### src/rtl/multi_rate_clock_divider.sv
`default_nettype none
// ============================================================================
//  Module      : multi_rate_clock_divider
//  Description : Runtime-selectable clock divider. Produces a registered 50%
//                duty clkout whose half-period is one of four parameterised
//                values chosen by mode. Mode changes take effect only at a
//                period start, so no phase is ever shortened or stretched.
//                Optional feature macro: CLKDIV_TICK_EN builds the registered
//                one-cycle tick pulse on each clkout rise. Without it, tick is
//                tied low.
//  Revision    : 1.0 - initial release
// ============================================================================
module multi_rate_clock_divider #(
    parameter int          CNT_W  = 26,
    parameter int unsigned HALF_0 = 10000,
    parameter int unsigned HALF_1 = 25000000,
    parameter int unsigned HALF_2 = 50000000,
    parameter int unsigned HALF_3 = 500000
) (
    input  logic       clkin,
    input  logic       rstn,
    input  logic       en,
    input  logic [1:0] mode,
    output logic       clkout,
    output logic       tick,
    output logic [1:0] mode_act
);

    // A half-period of zero cannot be counted, so it behaves as one cycle.
    localparam logic [CNT_W-1:0] HALF_0_EFF = (HALF_0 == 0) ? CNT_W'(1) : CNT_W'(HALF_0);
    localparam logic [CNT_W-1:0] HALF_1_EFF = (HALF_1 == 0) ? CNT_W'(1) : CNT_W'(HALF_1);
    localparam logic [CNT_W-1:0] HALF_2_EFF = (HALF_2 == 0) ? CNT_W'(1) : CNT_W'(HALF_2);
    localparam logic [CNT_W-1:0] HALF_3_EFF = (HALF_3 == 0) ? CNT_W'(1) : CNT_W'(HALF_3);

    logic [CNT_W-1:0] cnt;
    logic             period_start;
    logic [1:0]       sel_mode;
    logic [CNT_W-1:0] half;
    logic [CNT_W-1:0] half_m1;
    logic             terminal;

    // Pick the governing half-period: the requested mode only at a period
    // start, otherwise the mode latched at the last period start.
    always_comb begin
        period_start = (cnt == '0) && !clkout;
        sel_mode     = period_start ? mode : mode_act;
        half         = HALF_0_EFF;
        case (sel_mode)
            2'd0:    half = HALF_0_EFF;
            2'd1:    half = HALF_1_EFF;
            2'd2:    half = HALF_2_EFF;
            default: half = HALF_3_EFF;
        endcase
        half_m1  = half - CNT_W'(1);
        terminal = (cnt == half_m1);
    end

    // Phase counter, output clock and active-mode register; all frozen when en=0.
    always_ff @(posedge clkin or negedge rstn) begin
        if (!rstn) begin
            cnt      <= '0;
            clkout   <= 1'b0;
            mode_act <= 2'd0;
        end else if (en) begin
            if (period_start) begin
                mode_act <= mode;
            end
            if (terminal) begin
                cnt    <= '0;
                clkout <= ~clkout;
            end else begin
                cnt    <= cnt + CNT_W'(1);
            end
        end
    end

`ifdef CLKDIV_TICK_EN
    // Pulse for the first cycle clkout is high after a low-to-high toggle.
    always_ff @(posedge clkin or negedge rstn) begin
        if (!rstn) begin
            tick <= 1'b0;
        end else begin
            tick <= en && terminal && !clkout;
        end
    end
`else
    // Tick logic not built; the pin stays for footprint compatibility.
    assign tick = 1'b0;
`endif

endmodule
`default_nettype wire

### config.mk
export PLATFORM = ihp-sg13g2
export DESIGN_NAME = multi_rate_clock_divider
export DESIGN_NICKNAME = d
export VERILOG_FILES = /design/src/rtl/multi_rate_clock_divider.sv
export SDC_FILE = /design/constraint.sdc
export NUM_CORES = 1
export LEC_CHECK = 0
export ABC_AREA = 1
export BUFFER_PORTS_ARGS = -buffer_cell sg13g2_buf_2
export CORE_MARGIN = 30
export CORE_UTILIZATION = 60
export DETAILED_ROUTE_END_ITERATION = 7
export HOLD_SLACK_MARGIN = 0.08
export PLACE_DENSITY = 0.8
export SLEW_MARGIN = 25
export SYNTH_ARGS = -nofsm -noshare
export SYNTH_HDL_FRONTEND = slang
export SYNTH_SLANG_ARGS = --single-unit
### constraint.sdc
create_clock -name clkin -period 2.8 [get_ports clkin]
set_clock_uncertainty 0.15 [all_clocks]
set_input_delay 0.56 -clock clkin [delete_from_list [all_inputs] [get_ports clkin]]
set_output_delay 0.56 -clock clkin [all_outputs]
set_load 0.1 [all_outputs]
After elaboration in Yosys (flattened, before gate mapping)

Cells that the tools add are included.

Add/subtract/negate cells: 2
Equal/unequal tests: 3
Multiplexer cells: 3
Bitwise gates (word level): 1
Reductions and logical operators: 5

Operators by type and width:

| cell                  | count |
|---|---|
| $pmux 26 s3           | 1 |
| $add 26x1->26 const B | 1 |
| $eq 26x26->1          | 1 |
| $logic_not 26->1      | 1 |
| $mux 26               | 1 |
| $sub 26x1->26 const B | 1 |
| $eq 2x1->1 const B    | 1 |
| $eq 2x2->1 const B    | 1 |
| $logic_not 2->1       | 1 |
| $mux 2                | 1 |
| $reduce_and 2->1      | 1 |
| $logic_and 1x1->1     | 1 |
| $logic_not 1->1       | 1 |
| $not 1->1             | 1 |

Bits in registers: 29
Bits of input ports: 5

Longest topological paths before layout

Gate-level depths: netlist of run 1.

Depth in word-level cells: 8
Mapped depth: 17

Least setup slack after synthesis of run 1

No wires, ideal clock.

Path kind: register to register
Start: reg clkout
End: reg cnt[7]
Setup time: 0.126 ns
Arrival time: 1.568 ns
Path slack: 0.957 ns
Stages on the path, launching flop included: 16
Clock period less this slack: 1.843 ns
Path through: dfrbpq_1 inv_1 nand2_1 nor2_1 nand2_2 nor2_2 nand2b_1 nand2_2 nand2_2 nand2b_1 nand2_1 nor2_1 nand3_1 nor3_2 buf_8 nor3_1

Cells in the longest elaborated chain, start to end: 8

Ends and longest elaborated chain:

| item                                     | RTL line | text |
|---|---|---|
| start: declaration                       | 24       | `output logic clkout,` |
| start signal: assignment                 | 70       | `clkout <= ~clkout;` |
| $logic_not 1->1 (*)                      | 45       | `period_start = (cnt == '0) && !clkout;` |
| $logic_and 1x1->1 (*)                    | 45       |  |
| $mux 2 (*)                               | --       |  |
| $eq 2x2->1, or another cell as far along | 48       | `case (sel_mode)` |
| $pmux 26 s3 (*)                          | 48       |  |
| $sub 26x1->26 (*)                        | 54       | `half_m1 = half - CNT_W'(1);` |
| $eq 26x26->1 (*)                         | 55       | `terminal = (cnt == half_m1);` |
| $mux 26 (*)                              | 68       | `if (terminal) begin` |
| end signal: assignment                   | 72       | `cnt <= cnt + CNT_W'(1);` |
| end: declaration                         | 35       | `logic [CNT_W-1:0] cnt;` |

Every way passes the cells marked *; elsewhere a longest branch is shown, timed or not.
A chain may end at the register's enable or synchronous reset.

Final worst setup path of run 1

Start: reg cnt[5]
End: reg cnt[11]

Cells in the longest elaborated chain, start to end: 8

Ends and longest elaborated chain:

| item                                     | RTL line |
|---|---|
| $logic_not 26->1                         | 45 |
| $logic_and 1x1->1                        | 45 |
| $mux 2                                   | -- |
| $eq 2x2->1, or another cell as far along | 48 |
| $pmux 26 s3                              | 48 |
| $sub 26x1->26                            | 54 |
| $eq 26x26->1                             | 55 |
| $mux 26 (*)                              | 68 |

Marks and branches as above.

==> results of run 1 <==
==> metrics by stage <==
stage | util | hold WS [ns] | area (um2)
after global routing | 0.646 | 0.164 | 3700
after CTS | 0.646 | 0.152 | 3700
after detailed placement | 0.620 | 0.141 | 3560
after floorplan | - | 0.121 | 3500
final | 0.646 | 0.145 | 3700
after global placement | 0.620 | 0.137 | 3560
==> critical path: cells and delay by family, from the launching register on <==
kind | cells | cell delay (ns)
flip-flops | 1 | 0.22
AND/OR/NAND/NOR | 14 | 1.32
buffers and inverters | 2 | 0.28
==> routing by layer <==
metal,vias up,global-route usage,routed length (um),part of all wire
Metal5,-,0,0,0
Metal4,0,0,185,0.032
Metal3,39,0.0742,2570,0.44
Metal2,792,0.118,3060,0.53
Metal1,947,-,-,-
==> worst min-delay path by stage <==
stage / end / slack [ns] / cells past startpoint
after floorplan: cnt[3] / 0.12 / 1
after global routing: cnt[3] / 0.16 / 1
after detailed placement: cnt[3] / 0.14 / 1
final: cnt[3] / 0.15 / 1
after global placement: cnt[3] / 0.14 / 1
after CTS: cnt[3] / 0.15 / 1
==> state kept, by name, summed over array words and instances, names as in the netlist <==
signal,cells
cnt,26
mode_act,2
clkout,1
==> cell type report <==
class / count / area, um2 / area share
Inverter: 42 / 230 / 0.0622
Clock buffer: 9 / 131 / 0.0353
Timing Repair Buffer: 14 / 116 / 0.0314
Clock inverter: 3 / 16.3 / 0.00441
Tie cell: 1 / 7.26 / 0.00196
Multi-Input combinational cell: 206 / 1780 / 0.481
Sequential cell: 29 / 1420 / 0.384
==> power by group through the flow <==
stage,Combinational [mW],Sequential [mW],Clock (mW)
after floorplan,0.135,0.678,0
final,0.192,0.668,0.220
after global routing,0.214,0.671,0.244
after detailed placement,0.191,0.674,0
after global placement,0.187,0.673,0
after CTS,0.191,0.668,0.226
==> logic make-up (layout without fill, tap and decap cells) <==
family / count (synthesis) / after routing / synth area share
buffers and inverters: 46 / 68 / 0.0834
other: 1 / 1 / 0.00207
DFF: 29 / 29 / 0.406
and+or+nand+nor: 192 / 192 / 0.465
AOI/OAI and AO/OA: 9 / 9 / 0.0233
xor gates and xnor gates: 5 / 5 / 0.0207
==> cell usage in the layout, fill, tap and decap left out <==
cell type,Yosys,final
a21oi_1,8,8
and2_1,1,1
buf_1,2,6
buf_2,0,8
buf_4,0,9
dfrbpq_1,29,29
inv_1,41,44
inv_2,1,1
nand2_1,60,60
nand2_2,8,8
nand2b_1,6,6
nand3_1,10,10
nand3b_1,2,2
nand4_1,2,2
nor2_1,53,53
nor2_2,7,7
nor2b_1,3,3
nor2b_2,1,1
nor3_1,27,27
nor3_2,5,5
nor4_1,7,7
o21ai_1,1,1
tielo,1,1
xnor2_1,3,3
xor2_1,2,2
==> run metrics, run 1 <==
Final Slew Violations=0; slew margin rel.=0.880; # DRC=0; DR vias=1778; slowest stage delay, CP=0.28 ns; Synth Area per Inst=12.4 um2; Final period util=0.746; HPWL after detailed placement=4610 um; Die X=136 um; CP Max Fanout=8; MaxCap Viol Count=0; Arrival @ worst endpoint=2.04 ns; Hold Startpoint=cnt[3]; Worst R2R Start=cnt[5]; post_cts resized=0; clk sinks=29; endpoints failing hold=0; CP required=2.75 ns; Synth area leader=dfrbpq_1; Die Area=18600 um2; Setup Viol. Count Final=0; clock latency on the worst-skew pair=0.22 ns; Post-Layout Cell Count=304; Layout Area Growth over Synthesis=5.75%; Yosys Warn Count=1; Lkg Pwr=142 nW; H-tree levels=3; DRT Pass-1 Iters=4; initial cell density of the core=0.611; top-area cell type share of the netlist area=0.406; total wire length=5820 um; cell count after placement=292; Clk pwr share=0.204; Psw=262 uW; final setup margin=0.710 ns; HP Class=flip-flop to flip-flop; minimum clock period=2.09 ns; Filler cells=294; Clk pin slew, worst setup/hold paths=0.04 ns; P_int=819 uW; Most used DFF post-synth=dfrbpq_1; well tap count=0; CP endpoint kind=flip-flop; Yosys reg bits=29; Final Total Pwr=1.08 mW; vias in the first global route=1738; crit path launch=cnt[5]; CP Capture Point=cnt[11]; max-fanout violation count=0; switching portion of total power=0.242; Least-Margin Pin Slew=0.302 ns; DRT antenna net count=0; die height=136 um; CTS tree=built; Synthesized Nets=287; drt wl/cell=19.1 um; post-CTS setup buffer count=0; initial antenna violation count=0; run status=complete, no violations; io pins=9; Max clock buf depth=2; Core ar.=5730 um2; CTS Buf Count=9; leading post-synthesis cells by cell area=dfrbpq_1 41%, nand2_1 12%, nor2_1 11%, nor3_1 7.0%, inv_1 6.4%; CP Cell Sequence=nor2_1 > nand2_1 > inv_1 > nand2_1 > nor2_1 > nand2_1 > nand2b_1 > nand2_2 > nand2_2 > nand2_1 > nand2_1 > and2_1 > nand2_1 > nor3_2 > buf_1 > nor3_1; Syn Inst Count=282; Synth Cell Area=3500 um2; global-route usage over all layers=0.0467; 1st-iter DRT viols=117; Seq/Total Area, Yosys=0.406; Unique masters post-synth=24; P per Cell Area=292 nW/um2; fin nets=308; port bufs=7; top-count cell post-synth=nand2_1; GPL Wtd Cong=0.474; top post-synthesis cells by count=60 x nand2_1, 53 x nor2_1, 41 x inv_1; share of layout cells above drive strength 1=0.128; n_diodes=0; CP most frequent cell=nand2_1; CP startpoint kind=flip-flop; Logic pwr share=0.178; Reg-to-Reg End=cnt[11]; pre-CTS setup slack=0.743 ns; slowest CP cell=nor3_2; Max Clock Freq=478 MHz; R2R Setup Slk=0.71 ns; Rows=20; largest net degree at the start of global routing=9; RSZ-0062 raised after global routing=false; setup TNS=0 ns; # hold bufs at CTS=0; sequential power share=0.619; VDD IR max=7.43 mV; CTS root buffer=buf_4; WS Path Type=flip-flop to flip-flop; global-route wire length before repair=9580 um; global route overflow=0; reg2reg path depth=16; via-per-instance ratio=5.85
(Power assumes the default switching activity.)
==> run 2: changes to the inputs <==
CORE_UTILIZATION = 55   (was 60)
PLACE_DENSITY = 0.77   (was 0.8)
clock period = 1.9 ns   (was 2.8 ns; I/O delays follow)
==> run 2 against run 1 <==
Against the previous run:
- clock-buffer cell count stayed put
- setup slack worse by 0.70 ns
- fmax rose by 10%
- final cell count rose by 13%
- wire length up 20%
- sequential share of layout area fell by 4.7 points
- die area up 5.0%
- power rose by 57%
==> run metrics, run 2 (synthesis gave the netlist of run 1 again) <==
Placed Area=3690 um2 (was 3560 um2); Max clock buf depth=2 (unchanged); global route overflow=0 (unchanged); CTS root buffer=buf_4 (unchanged); Rows=21 (was 20); Finished Cell Area=4310 um2 (was 3700 um2); HP Class=flip-flop to flip-flop (unchanged); Worst R2R Start=cnt[24] (was cnt[5]); Layout Utilization=0.686 (was 0.646); 1st-iter DRT viols=127 (was 117); run status=complete, no violations (unchanged); most frequent cells in the layout=44 x nand2_1, 43 x buf_1, 42 x inv_1 (was 60 x nand2_1, 53 x nor2_1, 44 x inv_1); # hold bufs at CTS=0 (unchanged); Layout Area Growth over Synthesis=23.1% (was 5.75%); Die Area=19500 um2 (was 18600 um2); MaxCap Viol Count=0 (unchanged); H-tree levels=3 (unchanged); pre-CTS setup slack=-0.101 ns (was 0.743 ns); CP startpoint kind=flip-flop (unchanged); crit path launch=cnt[24] (was cnt[5]); CP top delay family=simple AND/OR/NAND/NOR gates (unchanged); Reg-to-Reg End=cnt[8] (was cnt[11]); die height=140 um (was 136 um); global-route wire length before repair=10500 um (was 9580 um); CTS Buf Count=9 (unchanged); VDD IR max=2.23 mV (was 7.43 mV); slew margin rel.=0.899 (was 0.880); worst hold path cell count=2 (was 1); GPL Wtd Cong=0.475 (was 0.474); port bufs=7 (unchanged); slowest stage delay, CP=0.20 ns (was 0.28 ns); well tap count=0 (unchanged); Largest register FFs=26 (unchanged); DR vias=1965 (was 1778); RSZ-0062 raised after global routing=true (was false); Max Clock Freq=528 MHz (was 478 MHz); DRT antenna net count=0 (unchanged); max-fanout violation count=0 (unchanged); clock latency on the worst-skew pair=0.22 ns (about the same); fin nets=349 (was 308); Least-Margin Pin Slew=0.253 ns (was 0.302 ns); HPWL after detailed placement=5080 um (was 4610 um); n_diodes=0 (unchanged); CP Cell Sequence=nor2_2 > buf_1 > nand2_1 > nor3_2 > nand2_2 > nand2_1 > nand2_2 > nand2_1 > nand3_1 > nor2_2 > nand3_1 > buf_4 > nor3_2 > buf_8 > buf_16 > nor3_2 (was nor2_1 > nand2_1 > inv_1 > nand2_1 > nor2_1 > nand2_1 > nand2b_1 > nand2_2 > nand2_2 > nand2_1 > nand2_1 > and2_1 > nand2_1 > nor3_2 > buf_1 > nor3_1); WS Path Type=flip-flop to flip-flop (unchanged); Largest regs=cnt (26), mode_act (2), clkout (1) (unchanged); R2R Setup Slk=0.008 ns (was 0.71 ns); Final period util=0.996 (was 0.746); P per Cell Area=392 nW/um2 (was 292 nW/um2); clk sinks=29 (unchanged); drt wl/cell=20.3 um (was 19.1 um); most common cell after layout, fill and taps aside=nand2_1 (unchanged); Final Total Pwr=1.69 mW (was 1.08 mW); Hold Startpoint=clkout (was cnt[3]); minimum clock period=1.89 ns (was 2.09 ns); Setup Viol. Count Final=0 (unchanged); final setup margin=0.00772 ns (was 0.710 ns); slowest CP cell=dfrbpq_2 (was nor3_2); initial antenna violation count=0 (unchanged); Clk pin slew, worst setup/hold paths=0.04 ns (about the same); endpoints failing hold=0 (unchanged); Hold Path Sink=clkout (was cnt[3]); CTS tree=built (unchanged); via-per-instance ratio=5.70 (was 5.85); total wire length=7010 um (was 5820 um); worst hold slack=0.160 ns (was 0.145 ns); DRT Pass-1 Iters=4 (unchanged); largest net degree at the start of global routing=9 (unchanged); Post-Layout Cell Count=345 (was 304); worst path bufs/invs=4 (was 2); share of layout cells above drive strength 1=0.293 (was 0.128); reg2reg path depth=16 (unchanged); CP required=1.85 ns (was 2.75 ns); CP endpoint kind=flip-flop (unchanged); Final Slew Violations=0 (unchanged); Lkg Pwr=144 nW (was 142 nW); Core ar.=6290 um2 (was 5730 um2); Arrival @ worst endpoint=1.84 ns (was 2.04 ns); io pins=9 (unchanged); cell count after placement=307 (was 292); Die X=140 um (was 136 um); CP Max Fanout=5 (was 8); # DRC=0 (unchanged); setup TNS=0 ns (unchanged); Top reg by flops=cnt (unchanged); initial cell density of the core=0.557 (was 0.611); global-route usage over all layers=0.0481 (was 0.0467); vias in the first global route=1803 (was 1738)
## run 2: cell count changes in the layout (fill, tap and decap cells not counted), moves of 15 or more
cell | before | now
dfrbpq_2 | 0 | 16
buf_1 | 6 | 43
nand2_2 | 8 | 24
dfrbpq_1 | 29 | 13
nand2_1 | 60 | 44
nor2_2 | 7 | 22
nor2_1 | 53 | 38
## run 2: per-layer routing
layer	vias to the layer above	wire, um	GRT usage
Metal2	861	3730	0.121
Metal3	71	2900	0.0753
Metal4	2	354	0.000698
Metal5	-	19	0.000547
Metal1	1031	-	-
## run 2: cell type report
class,instances,area [um2]
Clock buffer,9,131
Clock inverter,3,16.3
Fill cell,330,1980
Inverter,42,234
Multi-Input combinational cell,206,1960
Sequential cell,29,1450
Tie cell,1,7.26
Timing Repair Buffer,55,513
## run 2: timing repair
item                       CTS  global route
setup buffers                6            20
setup endpoints to repair   21            22
hold endpoints to repair     0             0
resized for setup           10            53
pin swaps                    4            19
## run 2: how the worst max path moves through the flow
stage	endpoint	depth (start not counted)	slack (ns)
2_1_floorplan	cnt[7]	15	0.06
3_3_place_gp	cnt[9]	16	-0.05
3_5_place_dp	cnt[9]	16	-0.10
4_1_cts	cnt[9]	17	0.002
5_1_grt	cnt[18]	13	-0.15
6_report	cnt[8]	16	0.008
## run 2: power breakdown
group / internal [mW] / switching [mW]
clock network: 0.178 / 0.154
registers: 0.933 / 0.0397
logic: 0.147 / 0.240
total: 1.26 / 0.434
## run 2: worst register-to-register path: stages (launching register included)
cell      delay, ns
dfrbpq_2       0.20
nor2_2         0.10
buf_1          0.10
nand2_1        0.08
nor3_2         0.11
nand2_2        0.07
nand2_1        0.05
nand2_2        0.09
nand2_1        0.05
nand3_1        0.13
nor2_2         0.07
nand3_1        0.11
buf_4          0.11
nor3_2         0.12
buf_8          0.12
buf_16         0.07
nor3_2         0.03
